`config.mk`:
```
export PLATFORM = ihp-sg13g2
export DESIGN_NAME = axis_rr_arbiter
export DESIGN_NICKNAME = d
export VERILOG_FILES = /design/src/rtl/axis_rr_arbiter.sv
export SDC_FILE = /design/constraint.sdc
export NUM_CORES = 1
export LEC_CHECK = 0
export BUFFER_PORTS_ARGS = -buffer_cell sg13g2_buf_4
export CORE_MARGIN = 22
export CORE_UTILIZATION = 45
export DETAILED_ROUTE_END_ITERATION = 8
export GPL_TIMING_DRIVEN = 0
export PLACE_DENSITY_LB_ADDON = 0.08
export SYNTH_ARGS = -nofsm -noshare
export SYNTH_HDL_FRONTEND = slang
export SYNTH_SLANG_ARGS = --single-unit
```
`constraint.sdc`:
```
create_clock -name m00_axis_aclk -period 1.6 [get_ports m00_axis_aclk]
set_input_delay 0.08 -clock m00_axis_aclk [delete_from_list [all_inputs] [get_ports m00_axis_aclk]]
set_output_delay 0.08 -clock m00_axis_aclk [all_outputs]
set_load 0.01 [all_outputs]
```
`src/rtl/axis_rr_arbiter.sv`:
```
// Purpose : 2-input packet-level round-robin AXI-Stream arbiter feeding one sink.
// Latency : request seen in IDLE at N -> source tready at N+1 -> m00 tvalid at N+2.
// Backpr. : granted source tready = !m00_tvalid || m00_tready; the other source waits.
//
// Ports: m00_axis_aclk / m00_axis_areset (sync, active-high), arb_enable gates new grants;
//        s00/s01_axis_* are the two AXI-Stream sources; m00_axis_* is the registered output;
//        grant_id = owner of the current/most recent packet; busy = a packet is granted.
// Optional: define AXIS_RR_ARBITER_STATS_EN to add per-source packet counters
//           pkt_count0 / pkt_count1 (count accepted tlast beats, wrap at 2^32).
module axis_rr_arbiter #(
  parameter int DATA_SIZE = 32
) (
  input  logic                   m00_axis_aclk,
  input  logic                   m00_axis_areset,
  input  logic                   arb_enable,
  input  logic [DATA_SIZE-1:0]   s00_axis_tdata,
  input  logic [DATA_SIZE/8-1:0] s00_axis_tstrb,
  input  logic                   s00_axis_tvalid,
  input  logic                   s00_axis_tlast,
  output logic                   s00_axis_tready,
  input  logic [DATA_SIZE-1:0]   s01_axis_tdata,
  input  logic [DATA_SIZE/8-1:0] s01_axis_tstrb,
  input  logic                   s01_axis_tvalid,
  input  logic                   s01_axis_tlast,
  output logic                   s01_axis_tready,
  output logic [DATA_SIZE-1:0]   m00_axis_tdata,
  output logic [DATA_SIZE/8-1:0] m00_axis_tstrb,
  output logic                   m00_axis_tvalid,
  output logic                   m00_axis_tlast,
  input  logic                   m00_axis_tready,
  output logic                   grant_id,
  output logic                   busy
`ifdef AXIS_RR_ARBITER_STATS_EN
  ,
  output logic [31:0]            pkt_count0,
  output logic [31:0]            pkt_count1
`endif
);

  localparam int STRB_SIZE = DATA_SIZE / 8;

  typedef enum logic [1:0] {IDLE, GRANT0, GRANT1} state_t;

  state_t                 state_q, state_d;
  logic                   last_grant_q, last_grant_d;
  logic                   grant_id_q, grant_id_d;
  logic                   tvalid_q, tvalid_d;
  logic                   tlast_q, tlast_d;
  logic [DATA_SIZE-1:0]   tdata_q, tdata_d;
  logic [STRB_SIZE-1:0]   tstrb_q, tstrb_d;

  logic                   sel_src;
  logic                   sel_tvalid;
  logic                   sel_tlast;
  logic [DATA_SIZE-1:0]   sel_tdata;
  logic [STRB_SIZE-1:0]   sel_tstrb;
  logic                   out_free;
  logic                   accept;

`ifdef AXIS_RR_ARBITER_STATS_EN
  logic [31:0]            pkt_count0_q, pkt_count0_d;
  logic [31:0]            pkt_count1_q, pkt_count1_d;
`endif

  // Source mux follows the granted state; in IDLE the mux output is unused
  // because neither tready can be high.
  assign sel_src    = (state_q == GRANT1);
  assign sel_tvalid = sel_src ? s01_axis_tvalid : s00_axis_tvalid;
  assign sel_tlast  = sel_src ? s01_axis_tlast  : s00_axis_tlast;
  assign sel_tdata  = sel_src ? s01_axis_tdata  : s00_axis_tdata;
  assign sel_tstrb  = sel_src ? s01_axis_tstrb  : s00_axis_tstrb;

  // Output register can take a beat when empty or draining this cycle.
  assign out_free        = !tvalid_q || m00_axis_tready;
  assign s00_axis_tready = (state_q == GRANT0) && out_free;
  assign s01_axis_tready = (state_q == GRANT1) && out_free;
  assign accept          = sel_tvalid && (s00_axis_tready || s01_axis_tready);

  always_comb begin
    state_d      = state_q;
    last_grant_d = last_grant_q;
    grant_id_d   = grant_id_q;
    tvalid_d     = tvalid_q;
    tlast_d      = tlast_q;
    tdata_d      = tdata_q;
    tstrb_d      = tstrb_q;

    case (state_q)
      IDLE: begin
        if (arb_enable) begin
          // Source 0 wins when it is alone or when source 1 had the last packet.
          if (s00_axis_tvalid && (!s01_axis_tvalid || last_grant_q)) begin
            state_d    = GRANT0;
            grant_id_d = 1'b0;
          end else if (s01_axis_tvalid) begin
            state_d    = GRANT1;
            grant_id_d = 1'b1;
          end
        end
      end
      GRANT0, GRANT1: begin
        if (accept && sel_tlast) begin
          state_d      = IDLE;
          last_grant_d = sel_src;
        end
      end
      default: state_d = IDLE;
    endcase

    // Load wins over drain so a simultaneous drain+load keeps tvalid high.
    if (accept) begin
      tvalid_d = 1'b1;
      tlast_d  = sel_tlast;
      tdata_d  = sel_tdata;
      tstrb_d  = sel_tstrb;
    end else if (tvalid_q && m00_axis_tready) begin
      tvalid_d = 1'b0;
    end
  end

`ifdef AXIS_RR_ARBITER_STATS_EN
  always_comb begin
    pkt_count0_d = pkt_count0_q;
    pkt_count1_d = pkt_count1_q;
    if (accept && sel_tlast) begin
      if (sel_src) pkt_count1_d = pkt_count1_q + 32'd1;
      else         pkt_count0_d = pkt_count0_q + 32'd1;
    end
  end

  always_ff @(posedge m00_axis_aclk) begin
    if (m00_axis_areset) begin
      pkt_count0_q <= '0;
      pkt_count1_q <= '0;
    end else begin
      pkt_count0_q <= pkt_count0_d;
      pkt_count1_q <= pkt_count1_d;
    end
  end

  assign pkt_count0 = pkt_count0_q;
  assign pkt_count1 = pkt_count1_q;
`endif

  always_ff @(posedge m00_axis_aclk) begin
    if (m00_axis_areset) begin
      state_q      <= IDLE;
      last_grant_q <= 1'b1;
      grant_id_q   <= 1'b0;
      tvalid_q     <= 1'b0;
      tlast_q      <= 1'b0;
      tdata_q      <= '0;
      tstrb_q      <= '0;
    end else begin
      state_q      <= state_d;
      last_grant_q <= last_grant_d;
      grant_id_q   <= grant_id_d;
      tvalid_q     <= tvalid_d;
      tlast_q      <= tlast_d;
      tdata_q      <= tdata_d;
      tstrb_q      <= tstrb_d;
    end
  end

  assign m00_axis_tvalid = tvalid_q;
  assign m00_axis_tlast  = tlast_q;
  assign m00_axis_tdata  = tdata_q;
  assign m00_axis_tstrb  = tstrb_q;
  assign grant_id        = grant_id_q;
  assign busy            = (state_q != IDLE);

endmodule

```
== After elaboration in Yosys (flattened, before gate mapping) ==
Index checks and enable logic that the tools add are counted.

* Bits in registers: 42
* Bits of input ports: 80
* Word-level logic and storage cells: 44

* Eq/ne operators: 5
* Multiplexer cells: 13
* Reduce and logical (&&, ||, !) cells: 19

{| class="wikitable"
|+ Operators by type and width
! cell !! count
|-
| $mux W32 || 1
|-
| $mux W2 || 4
|-
| $logic_and A1 B1 Y1 || 6
|-
| $mux W1 || 6
|-
| $reduce_and A3 Y1 || 2
|-
| $reduce_bool A2 Y1 || 3
|-
| $mux W4 || 1
|-
| $ne A2 B2 Y1 const B || 2
|-
| $pmux W2 S2 || 1
|-
| $logic_or A1 B1 Y1 || 3
|-
| $ne A3 B3 Y1 const B || 1
|-
| $eq A2 B1 Y1 const B || 1
|-
| $eq A2 B2 Y1 const B || 1
|-
| $logic_not A1 Y1 || 2
|-
| $logic_not A2 Y1 || 1
|-
| $reduce_and A2 Y1 || 1
|-
| $reduce_or A2 Y1 || 1
|}

== Depth between registers and ports, before layout ==
Gate-level depths: netlist (run 1).

* Depth after elaboration: 8
* Gate-level depth with buffers: 6

== Least setup slack after synthesis (run 1) ==
No wires, ideal clock.

* Kind: reg-to-reg
* Start point: register state_q[0]
* End point: register tdata_q[17], in the netlist m00_axis_tdata[17]
* Arrival: 0.768 ns
* Data required time: 1.469 ns
* Setup slack: 0.701 ns
* Stages on the path, launching flop included: 7
* Buffers on the path: 2
* Period minus slack after synthesis: 0.899 ns
* Cells stage by stage: dfrbpq_1 -> nand2b_1 -> buf_2 -> buf_2 -> mux2_1 -> nor2_1 -> nor3_2

* Longest elaborated chain between the ends: 4
* Elaborated cells between the ends (all ways): 8

{| class="wikitable"
|+ RTL lines
! element !! line !! source
|-
| start: declaration || 44 || <nowiki>state_t state_q, state_d;</nowiki>
|-
| start signal: assignment || 155 || <nowiki>state_q <= state_d;</nowiki>
|-
| $eq A2 B1 Y1 / $eq A2 B2 Y1 (equally long branches) || 75, 67, 76 ||
|-
| $logic_and A1 B1 Y1, on equally long branches || 75, 76 ||
|-
| $logic_or A1 B1 Y1 || 77 || <nowiki>assign accept = sel_tvalid && (s00_axis_tready || s01_axis_tready);</nowiki>
|-
| $logic_and A1 B1 Y1 || 77 ||
|-
| end signal: assignment || 160 || <nowiki>tdata_q <= tdata_d;</nowiki>
|-
| end: declaration || 49 || <nowiki>logic [DATA_SIZE-1:0] tdata_q, tdata_d;</nowiki>
|}

Several ways; a longest one is shown, not always the timed one.
A chain may end at the register's enable or synchronous reset.

== Worst setup path after layout (run 1) ==
* Start point: register tvalid_q, in the netlist m00_axis_tvalid
* End point: register tdata_q[7], in the netlist m00_axis_tdata[7]

* Longest elaborated chain between the ends: 5
* Elaborated cells between the ends (all ways): 6

{| class="wikitable"
|+ RTL lines
! element !! line !! source
|-
| start: declaration || 47 || <nowiki>logic tvalid_q, tvalid_d;</nowiki>
|-
| start signal: assignment || 158 || <nowiki>tvalid_q <= tvalid_d;</nowiki>
|-
| $logic_not A1 Y1 * || 74 || <nowiki>assign out_free = !tvalid_q || m00_axis_tready;</nowiki>
|-
| $logic_or A1 B1 Y1 * || 74 ||
|-
| $logic_and A1 B1 Y1, on equally long branches || 75, 76 ||
|-
| $logic_or A1 B1 Y1 * || 77 ||
|-
| $logic_and A1 B1 Y1 * || 77 ||
|}

Mark *: on every way between the ends. The rest lies on a longest branch, timed or not.

==> results of run 1 <==
==> path summary, 6_finish.rpt <==
check / startpoint / endpoint / cells after the start
worst max-delay path: m00_axis_tvalid$_SDFFE_PP0P_ / m00_axis_tdata[7]$_SDFFE_PP0P_ / 8
worst max register to register: m00_axis_tvalid$_SDFFE_PP0P_ / m00_axis_tdata[7]$_SDFFE_PP0P_ / 8
worst min register to register: grant_id$_SDFFE_PP0P_ / grant_id$_SDFFE_PP0P_ / 2
worst min-delay path: arb_enable / grant_id$_SDFFE_PP0P_ / 3
==> Yosys cell counts, types with 2 or more instances <==
| cell type | instances | share of area (%) |
|---|---|---|
| sg13g2_nor3_1 | 6 | 1.2 |
| sg13g2_a21oi_1 | 2 | 0.41 |
| sg13g2_buf_8 | 6 | 3.2 |
| sg13g2_nor3_2 | 31 | 11 |
| sg13g2_nor2_2 | 20 | 4.9 |
| sg13g2_buf_2 | 6 | 1.2 |
| sg13g2_nand2_1 | 6 | 0.98 |
| sg13g2_nor2_1 | 57 | 9.3 |
| sg13g2_o21ai_1 | 2 | 0.41 |
| sg13g2_buf_1 | 5 | 0.82 |
| sg13g2_nand3b_1 | 2 | 0.57 |
| sg13g2_nand2b_1 | 5 | 1.0 |
| sg13g2_mux2_1 | 37 | 15 |
| sg13g2_dfrbpq_1 | 42 | 46 |
==> registers in the layout, indices dropped and copies added, names as in the netlist <==
name and cells:
m00_axis_tdata 32, last_grant_q 1, state_q 2, m00_axis_tvalid 1, m00_axis_tstrb 4, m00_axis_tlast 1, grant_id 1
==> kinds of logic (layout without fill, tap and decap cells) <==
| group | Yosys count | in the layout | synth area share, % |
|---|---|---|---|
| compound gates | 7 | 7 | 1.762 |
| buf+inv | 19 | 170 | 5.697 |
| flops | 42 | 42 | 46.48 |
| mux | 37 | 37 | 15.16 |
| other cells | 1 | 42 | 0.1639 |
| simple gates | 132 | 132 | 30.74 |
==> repair_timing <==
| action | in CTS | in global routing |
|---|---|---|
| endpoints found under the setup margin | 0 | 13 |
| endpoints found under the hold margin | 0 | 0 |
| gates resized for setup | 0 | 1 |
==> power breakdown <==
group / switching [W] / internal, W
Clock: 0.000247 / 0.000218
Sequential: 0.0000280 / 0.00152
Combinational: 0.000213 / 0.000307
Total: 0.000488 / 0.00204
==> worst max-delay path: stages, from the launching register on <==
cell             delay (ns)
sg13g2_dfrbpq_1        0.20
sg13g2_nor2b_2         0.20
sg13g2_a21o_1          0.13
sg13g2_buf_8           0.08
sg13g2_buf_2           0.16
sg13g2_buf_8           0.11
sg13g2_buf_1           0.22
sg13g2_nor2_2          0.09
sg13g2_nor3_2          0.07
==> final cells by class <==
cell class	instances	area share, %
Inverter	1	0.08067
Tie cell	42	4.517
Timing Repair Buffer	136	27.56
Clock buffer	9	1.936
Multi-Input combinational cell	176	31.27
Buffer	18	3.657
Sequential cell	42	30.49
Clock inverter	6	0.4840
==> metal layers <==
layer	up-vias	part of all wire, %
Metal4	0	1.3
Metal2	849	59
Metal1	1168	-
Metal3	18	40
Metal5	-	0
==> layout by cell type (no fill, tap or decap) <==
cell,count
sg13g2_nand3_1,1
sg13g2_nand4_1,1
sg13g2_nor3_2,31
sg13g2_nand2_1,6
sg13g2_nor2_1,57
sg13g2_nand2b_1,5
sg13g2_a21o_1,1
sg13g2_nor2_2,20
sg13g2_nand3b_1,2
sg13g2_dfrbpq_1,42
sg13g2_buf_4,130
sg13g2_o21ai_1,2
sg13g2_nor3_1,6
sg13g2_tiehi,42
sg13g2_or3_1,1
sg13g2_a221oi_1,1
sg13g2_nor2b_2,1
sg13g2_buf_8,6
sg13g2_a21oi_1,2
sg13g2_nor2b_1,1
sg13g2_mux2_1,37
sg13g2_inv_1,7
sg13g2_a21oi_2,1
sg13g2_buf_1,20
sg13g2_buf_2,7
==> metrics by stage <==
step           util [%]  hold slack [ns]  power [W]  cell area (um^2)  cells
6_report          69.44          0.06205   0.002533              6748    430
5_1_grt           69.44          0.03534   0.002640              6748    430
4_1_cts           69.42          0.04785   0.002562              6746    430
3_5_place_dp      67.74           0.2965   0.002091              6583    415
3_3_place_gp      66.54           0.2913   0.002069              6467    399
2_1_floorplan         -           0.2052   0.001823              4725    279
==> flow_summary.toml, run 1 <==
[timing]
clock_skew_ns = 0.004778
final_setup_violation_count = 0
fin_crit_sh_pct = 87.36
postLayoutSetupSlackWorst_ns = 0.2022
finalHoldViolations = 0
achievable-frequency_mhz = 715.4
fin_crit_ns = 1.398
max_slew.worst_pin.slew_ns = 0.2524
drv_fanout = 0
slew_headroom_pct = 89.93
fin_setup_tns_ns = 0
slew_viol_final = 0
rsz0062_at_grt = "false"

[final_layout]
combined_flip_flop_and_latch_cell_area_mm2 = 0.002058
layout-drive-gt1-share_pct = 45.58
area.growth.synth_to_final_pct = 52.42
number_of_inserted_diodes = 0
fill_cells = 477
final_nets = 506
multi_input_area_mm2 = 0.002110

[die]
die_width_um = 143.2
core.rowCount = 26
tapcell.inserted = 0
chipHeight_um = 143.2
design.die.area_mm2 = 0.02050
pin_count = 122
start_util_pct = 45.56
fp.coreArea_mm2 = 0.009718

[detailed_routing]
route.layer.metal2.wl_mm = 6.263
wire_per_inst_um = 24.73
first_drt_iteration_drcs = 90
detailroute.wirelength.metal4_um = 141
final_antenna_net_count = 0
dr_wl_metal3_mm = 4.228
via_count_of_the_routed_design = 2035
number_of_iterations_in_the_first_detailed_routing_pass = 6
routed_wirelength_mm = 10.63
routed_via_density = 4.733
post-route-drc-count = 0

[clock_tree]
cts_num_sinks = 42
post_cts_setup_driven_buffer_insertion_count = 0
cts_max_path_buffers = 2
tritoncts = "done"
clk_pin_slew_ns = 0.05
htreeDepth = 3
clock_buffers_created_by_tritoncts = 9
cts-root-buf = "sg13g2_buf_4"
clock_latency_late_sink_ns = 0.22
ctsHoldBuffers = 0

[place]
pre_cts_slack_ns = 0.09128
port_buffers = 120
place_hpwl_mm = 9.288
gp_congestion = 0.5158

[critical_path]
worstSetupStartpointType = "flop"
worstPathRequired_ns = 1.70
crit_path_max_fanout = 8
worst-setup-path-type = "reg2reg"
reg2reg_slack_ns = 0.20
cp-end-kind = "flop"
crit_arrival_ns = 1.49

[status]
result_of_the_run = "finished clean"

[yosys]
synth.avg_cell_area_um2 = 18.60
post_synth_inst_count = 238
synth_flop_cell = "sg13g2_dfrbpq_1"
synth_seq_area_share_pct = 46.48
synth-warning-count = 1
synth_area_mm2 = 0.004427
synth-seq-cells = 42
synth.distinct_cells = 25

[power_and_ir_drop]
worst_vdd_drop_mv = 3.332
power-per-cell-area_mw_per_mm2 = 375.3
p_leak_nw = 238.5

[flow_run]
drv_cap = 0

[global_route]
grt_pass1_vias = 2297
number_of_antenna_violations_at_the_first_check_in_global_routing = 0
total_grt_overflow = 0
grt_util_metal3_pct = 10.73
grt_start_max_net_pins = 9
grt_usage_pct = 7.278
grt.metal4_usage_pct = 0
grt_first_pass_wirelength_mm = 15.93
global_route.usage.metal2_pct = 19.50
busiest_layer_in_global_routing = "Metal2"

[hold_path]
hold_class = "in2reg"
Power figures use the tool's default switching activity.
==> inputs of run 2 (changes only) <==
--- a/config.mk
+++ b/config.mk
@@ -6,10 +6,12 @@
 export NUM_CORES = 1
 export LEC_CHECK = 0
 export BUFFER_PORTS_ARGS = -buffer_cell sg13g2_buf_4
+export CORE_ASPECT_RATIO = 1.5
 export CORE_MARGIN = 22
 export CORE_UTILIZATION = 45
 export DETAILED_ROUTE_END_ITERATION = 8
 export GPL_TIMING_DRIVEN = 0
+export HOLD_SLACK_MARGIN = 0.02
 export PLACE_DENSITY_LB_ADDON = 0.08
 export SYNTH_ARGS = -nofsm -noshare
 export SYNTH_HDL_FRONTEND = slang
==> run 2 against run 1 <==
  * Non-clock buffer count unchanged
  * Clock power down 3%
  * Flip-flop and latch count unchanged
  * Critical path depth unchanged
  * Global-route usage up 0.19 points
  * Hold slack worse by 0.00065 ns
  * Cell count unchanged
  * Register-to-register slack worse by 0.07 ns
  * Via count up 1.5%
  * Count of clock-buffer cells in the layout unchanged
  * Critical path type unchanged
  * Largest cell class unchanged
  * Highest routed layer unchanged
==> flow_summary.toml, run 2 (synthesis results as in run 1) <==
[status]
result_of_the_run = "finished clean"

[place]
place_hpwl_mm = 9.550
placement.cell_area_mm2 = 0.006583
port_buffers = 120
gp_congestion = 0.5714
pre_cts_slack_ns = 0.1369

[final_layout]
final_nets = 506
final_core_utilization_pct = 71.39
layout.cells.most_common_list = "130 x sg13g2_buf_4, 57 x sg13g2_nor2_1, 42 x sg13g2_dfrbpq_1, 42 x sg13g2_tiehi, 37 x sg13g2_mux2_1"
combined_flip_flop_and_latch_cell_area_mm2 = 0.002058
finalInstanceArea_mm2 = 0.006746
fill_cells = 430
area.growth.synth_to_final_pct = 52.38
layout-drive-gt1-share_pct = 45.35
largest_reg_flops = 32
layout.cells.most_common = "sg13g2_buf_4"
multi_input_area_mm2 = 0.002110
number_of_inserted_diodes = 0

[timing]
fin_crit_ns = 1.467
rsz0062_at_grt = "false"
fin_setup_tns_ns = 0
postLayoutSetupSlackWorst_ns = 0.1334
finalHoldViolations = 0
drv_fanout = 0
fin_crit_sh_pct = 91.66
achievable-frequency_mhz = 681.8
slew_headroom_pct = 89.88
final_setup_violation_count = 0
max_slew.worst_pin.slew_ns = 0.2538
slew_viol_final = 0
clock_skew_ns = 0.003728

[critical_path]
worstReg2RegEnd = "m00_axis_tdata[15]$_SDFFE_PP0P_"
worstSetupStartpointType = "flop"
worstRegToRegCells = 8
worst-setup-path-type = "reg2reg"
cp-end-kind = "flop"
crit_path_max_fanout = 8
reg2reg_slack_ns = 0.13
crit_arrival_ns = 1.55
worstPathRequired_ns = 1.69
reg2reg_from = "m00_axis_tvalid$_SDFFE_PP0P_"

[global_route]
grt_start_max_net_pins = 9
number_of_antenna_violations_at_the_first_check_in_global_routing = 0
busiest_layer_in_global_routing = "Metal2"
grt_usage_pct = 7.467
grt_util_metal3_pct = 9.907
grt_first_pass_wirelength_mm = 16.40
grt_pass1_vias = 2240
global_route.usage.metal2_pct = 21.65
grt.metal4_usage_pct = 0
total_grt_overflow = 0

[power_and_ir_drop]
p_leak_nw = 226.2
power-per-cell-area_mw_per_mm2 = 373.8
worst_vdd_drop_mv = 4.725

[detailed_routing]
first_drt_iteration_drcs = 68
detailroute.wirelength.metal4_um = 117
routed_wirelength_mm = 10.88
dr_wl_metal3_mm = 4.084
routed_via_density = 4.805
post-route-drc-count = 0
number_of_iterations_in_the_first_detailed_routing_pass = 4
via_count_of_the_routed_design = 2066
final_antenna_net_count = 0
wire_per_inst_um = 25.31
route.layer.metal2.wl_mm = 6.683

[clock_tree]
cts_max_path_buffers = 2
cts-root-buf = "sg13g2_buf_4"
clk_pin_slew_ns = 0.04
clock_latency_late_sink_ns = 0.22
htreeDepth = 3
clock_buffers_created_by_tritoncts = 9
ctsHoldBuffers = 0
tritoncts = "done"
post_cts_setup_driven_buffer_insertion_count = 0
cts-resized-gates = 0
cts_num_sinks = 42

[die]
die_width_um = 125.0
design.die.area_mm2 = 0.02068
tapcell.inserted = 0
start_util_pct = 46.85
chipHeight_um = 165.5
core.rowCount = 31
pin_count = 122
fp.coreArea_mm2 = 0.009449

[hold_path]
hold_class = "in2reg"
hold_path_startpoint = "arb_enable"
instance_count_along_the_most_critical_hold_path = 3
min_delay_worst_endpoint = "grant_id$_SDFFE_PP0P_"

[flow_run]
drv_cap = 0
==> run 2: cell types whose count changed in the layout (fill, tap and decap cells not counted) <==
cell | previous run | this run
sg13g2_buf_1 | 20 | 21
sg13g2_buf_2 | 7 | 6
==> run 2: per-layer routing <==
| layer | share of wire [%] | vias to the layer above |
|---|---|---|
| Metal5 | 0 | - |
| Metal4 | 1.1 | 0 |
| Metal3 | 38 | 18 |
| Metal2 | 61 | 873 |
| Metal1 | - | 1175 |
==> run 2: how the worst max path moves through the flow <==
stage,from,endpoint
5_1_grt,m00_axis_tvalid$_SDFFE_PP0P_,m00_axis_tdata[27]$_SDFFE_PP0P_
2_1_floorplan,state_q[0]$_SDFFE_PP0P_,m00_axis_tdata[17]$_SDFFE_PP0P_
3_5_place_dp,m00_axis_tvalid$_SDFFE_PP0P_,m00_axis_tdata[15]$_SDFFE_PP0P_
6_report,m00_axis_tvalid$_SDFFE_PP0P_,m00_axis_tdata[15]$_SDFFE_PP0P_
4_1_cts,m00_axis_tvalid$_SDFFE_PP0P_,m00_axis_tdata[15]$_SDFFE_PP0P_
3_3_place_gp,state_q[0]$_SDFFE_PP0P_,m00_axis_tdata[18]$_SDFFE_PP0P_
==> run 2: final cells by class <==
class	instances	share of cell area (%)
Inverter	1	0.08069
Tie cell	42	4.519
Sequential cell	42	30.50
Buffer	18	3.658
Clock inverter	6	0.4841
Clock buffer	9	1.937
Multi-Input combinational cell	176	31.28
Timing Repair Buffer	136	27.54
==> run 2: per-stage QoR <==
stage	std cells	power (W)	hold WS, ns
final	430	0.002522	0.06140
after global routing	430	0.002630	0.04078
after CTS	430	0.002546	0.05393
after detailed placement	415	0.002093	0.2934
after global placement	399	0.002069	0.2946
after floorplan	279	0.001823	0.2052
==> run 2: report_power, final <==
group	internal, W	switching [W]	total [W]
clock network	0.000218	0.000236	0.000454
logic	0.000307	0.000213	0.000520
registers	0.00152	0.0000283	0.00155
==> run 2: worst max-delay path: stages, from the launching register on <==
cell	delay (ns)
sg13g2_dfrbpq_1	0.19
sg13g2_nor2b_2	0.19
sg13g2_a21o_1	0.13
sg13g2_buf_8	0.08
sg13g2_buf_1	0.22
sg13g2_buf_8	0.14
sg13g2_buf_1	0.22
sg13g2_nor2_2	0.09
sg13g2_nor3_2	0.08
==> inputs of run 3 (changes only) <==
--- a/config.mk
+++ b/config.mk
@@ -8,7 +8,8 @@
 export BUFFER_PORTS_ARGS = -buffer_cell sg13g2_buf_4
 export CORE_ASPECT_RATIO = 1.5
 export CORE_MARGIN = 22
-export CORE_UTILIZATION = 45
+export CORE_UTILIZATION = 49
+export CTS_CLUSTER_SIZE = 8
 export DETAILED_ROUTE_END_ITERATION = 8
 export GPL_TIMING_DRIVEN = 0
 export HOLD_SLACK_MARGIN = 0.02
==> constraint.sdc (replaced) <==
create_clock -name m00_axis_aclk -period 1.5 [get_ports m00_axis_aclk]
set_input_delay 0.075 -clock m00_axis_aclk [delete_from_list [all_inputs] [get_ports m00_axis_aclk]]
set_output_delay 0.075 -clock m00_axis_aclk [all_outputs]
set_load 0.01 [all_outputs]
==> run 3 against run 2 <==
  * Largest cell class is now non-clock buffers
  * Largest power group unchanged
  * Wire length down 0.90%
  * Sequential share of layout area about the same
  * Die area decreased by 5.7%
  * Critical path depth unchanged
  * Cell count unchanged
==> flow_summary.toml, run 3 (synthesis results as in run 1) <==
[die]
start_util_pct = 50.52
chipHeight_um = 160.4
core.rowCount = 30
fp.coreArea_mm2 = 0.008764
die_width_um = 121.6
tapcell.inserted = 0
design.die.area_mm2 = 0.01951
pin_count = 122

[timing]
fin_setup_tns_ns = 0
max_slew.worst_pin.slew_ns = 0.2551
achievable-frequency_mhz = 756.0
slew_viol_final = 0
fin_crit_ns = 1.323
rsz0062_at_grt = "false"
fin_crit_sh_pct = 88.18
postLayoutSetupSlackWorst_ns = 0.1773
hold_slack_ns = 0.05421
clock_skew_ns = 0.003524
drv_fanout = 0
slew_headroom_pct = 89.83
finalHoldViolations = 0
final_setup_violation_count = 0

[final_layout]
layout.cells.most_common = "sg13g2_buf_4"
area.growth.synth_to_final_pct = 52.54
final_core_utilization_pct = 77.06
number_of_inserted_diodes = 0
stdcell_count = 430
layout-drive-gt1-share_pct = 46.28
largest_reg_flops = 32
layout.cells.most_common_list = "130 x sg13g2_buf_4, 57 x sg13g2_nor2_1, 42 x sg13g2_dfrbpq_1, 42 x sg13g2_tiehi, 37 x sg13g2_mux2_1"
final_nets = 506

[critical_path]
worstReg2RegEnd = "m00_axis_tdata[21]$_SDFFE_PP0P_"
cp-end-kind = "flop"
cell_breakdown_of_the_critical_path = "nor2b_2 > a21o_1 > buf_8 > buf_2 > buf_8 > buf_1 > nor2_1 > nor3_2"
crit_path_max_fanout = 8
reg2reg_slack_ns = 0.18
worstSetupStartpointType = "flop"
critical_path.most_common_cell = "sg13g2_buf_8"
critPathSlowestCell = "sg13g2_nor2b_2"
crit_arrival_ns = 1.42
worstRegToRegCells = 8
worstPathRequired_ns = 1.59
worst-setup-path-type = "reg2reg"
critical_path.max_stage_delay_ns = 0.20
reg2reg_from = "m00_axis_tvalid$_SDFFE_PP0P_"

[clock_tree]
clock_buffers_created_by_tritoncts = 9
clock_latency_late_sink_ns = 0.22
tritoncts = "done"
cts-root-buf = "sg13g2_buf_4"
htreeDepth = 3
cts_max_path_buffers = 2
cts_num_sinks = 42
clk_pin_slew_ns = 0.04

[global_route]
grt_pass1_vias = 2308
total_grt_overflow = 0
grt_first_pass_wirelength_mm = 16.26
number_of_antenna_violations_at_the_first_check_in_global_routing = 0
grt_start_max_net_pins = 9
grt_usage_pct = 7.825

[detailed_routing]
final_antenna_net_count = 0
routed_via_density = 4.809
via_count_of_the_routed_design = 2068
post-route-drc-count = 0
number_of_iterations_in_the_first_detailed_routing_pass = 4
routed_wirelength_mm = 10.79
wire_per_inst_um = 25.08
first_drt_iteration_drcs = 93

[place]
port_buffers = 120
place_hpwl_mm = 9.309
place_inst = 415
pre_cts_slack_ns = -0.01625
gp_congestion = 0.5541

[hold_path]
instance_count_along_the_most_critical_hold_path = 3
min_delay_worst_endpoint = "grant_id$_SDFFE_PP0P_"
hold_path_startpoint = "arb_enable"
hold_class = "in2reg"

[power_and_ir_drop]
worst_vdd_drop_mv = 3.301
power-per-cell-area_mw_per_mm2 = 400.2
p_leak_nw = 183.3

[status]
result_of_the_run = "finished clean"

[flow_run]
drv_cap = 0
run 3: cell count changes in the layout (fill, tap and decap cells not counted):
cell / change
sg13g2_buf_1: -4
sg13g2_buf_2: +4
run 3: cell type report:
type / instances / area, um^2
clock inverters: 6 / 32.66
tie cells: 42 / 304.8
flip-flops and latches: 42 / 2058
fillers: 374 / 2010
clock buffers: 9 / 130.6
inverters: 1 / 5.443
plain buffers: 18 / 246.8
repair buffers: 136 / 1865
multi-input cells: 176 / 2110
run 3: routing by layer:
layer,global-route usage [%],vias up,routed length (um)
Metal1,-,1169,-
Metal5,0,-,0
Metal3,10.56,12,4177
Metal2,21.94,887,6554
Metal4,0,0,53
run 3: worst max-delay path by stage:
stage                                            start                               to  slack (ns)  depth (start not counted)
after floorplan                state_q[0]$_SDFFE_PP0P_  m00_axis_tdata[17]$_SDFFE_PP0P_        0.60                          6
after global placement         state_q[0]$_SDFFE_PP0P_  m00_axis_tdata[22]$_SDFFE_PP0P_        0.50                          6
after detailed placement  m00_axis_tvalid$_SDFFE_PP0P_  m00_axis_tdata[15]$_SDFFE_PP0P_       -0.02                          8
after CTS                 m00_axis_tvalid$_SDFFE_PP0P_  m00_axis_tdata[28]$_SDFFE_PP0P_        0.09                          8
after global routing      m00_axis_tvalid$_SDFFE_PP0P_  m00_axis_tdata[21]$_SDFFE_PP0P_        0.06                          8
final                     m00_axis_tvalid$_SDFFE_PP0P_  m00_axis_tdata[21]$_SDFFE_PP0P_        0.18                          8
run 3: worst max-delay path, delay by kind of cell, from the launching register on:
| family | cells | cell delay [ns] |
|---|---|---|
| buffers and inverters | 4 | 0.50 |
| AND/OR/NAND/NOR | 3 | 0.37 |
| flip-flops | 1 | 0.19 |
| AO/OA/AOI/OAI | 1 | 0.14 |
run 3: report_power, final:
group	internal (W)	switching (W)
clock	0.000233	0.000260
sequential	0.00162	0.0000307
combinational	0.000329	0.000229
run 3: timing repair:
action,4_1_cts,5_1_grt
endpoints found under the setup margin,14,3
setup buffers,0,0
pin swaps,0,0
endpoints found under the hold margin,0,0
hold buffers,0,0
gates resized for setup,2,2
run 3: through the flow:
step	instance area, um^2	power, W
after detailed placement	6583	0.002232
after global placement	6467	0.002205
after global routing	6753	0.002799
after CTS	6750	0.002719
final	6753	0.002702
after floorplan	4725	0.001945
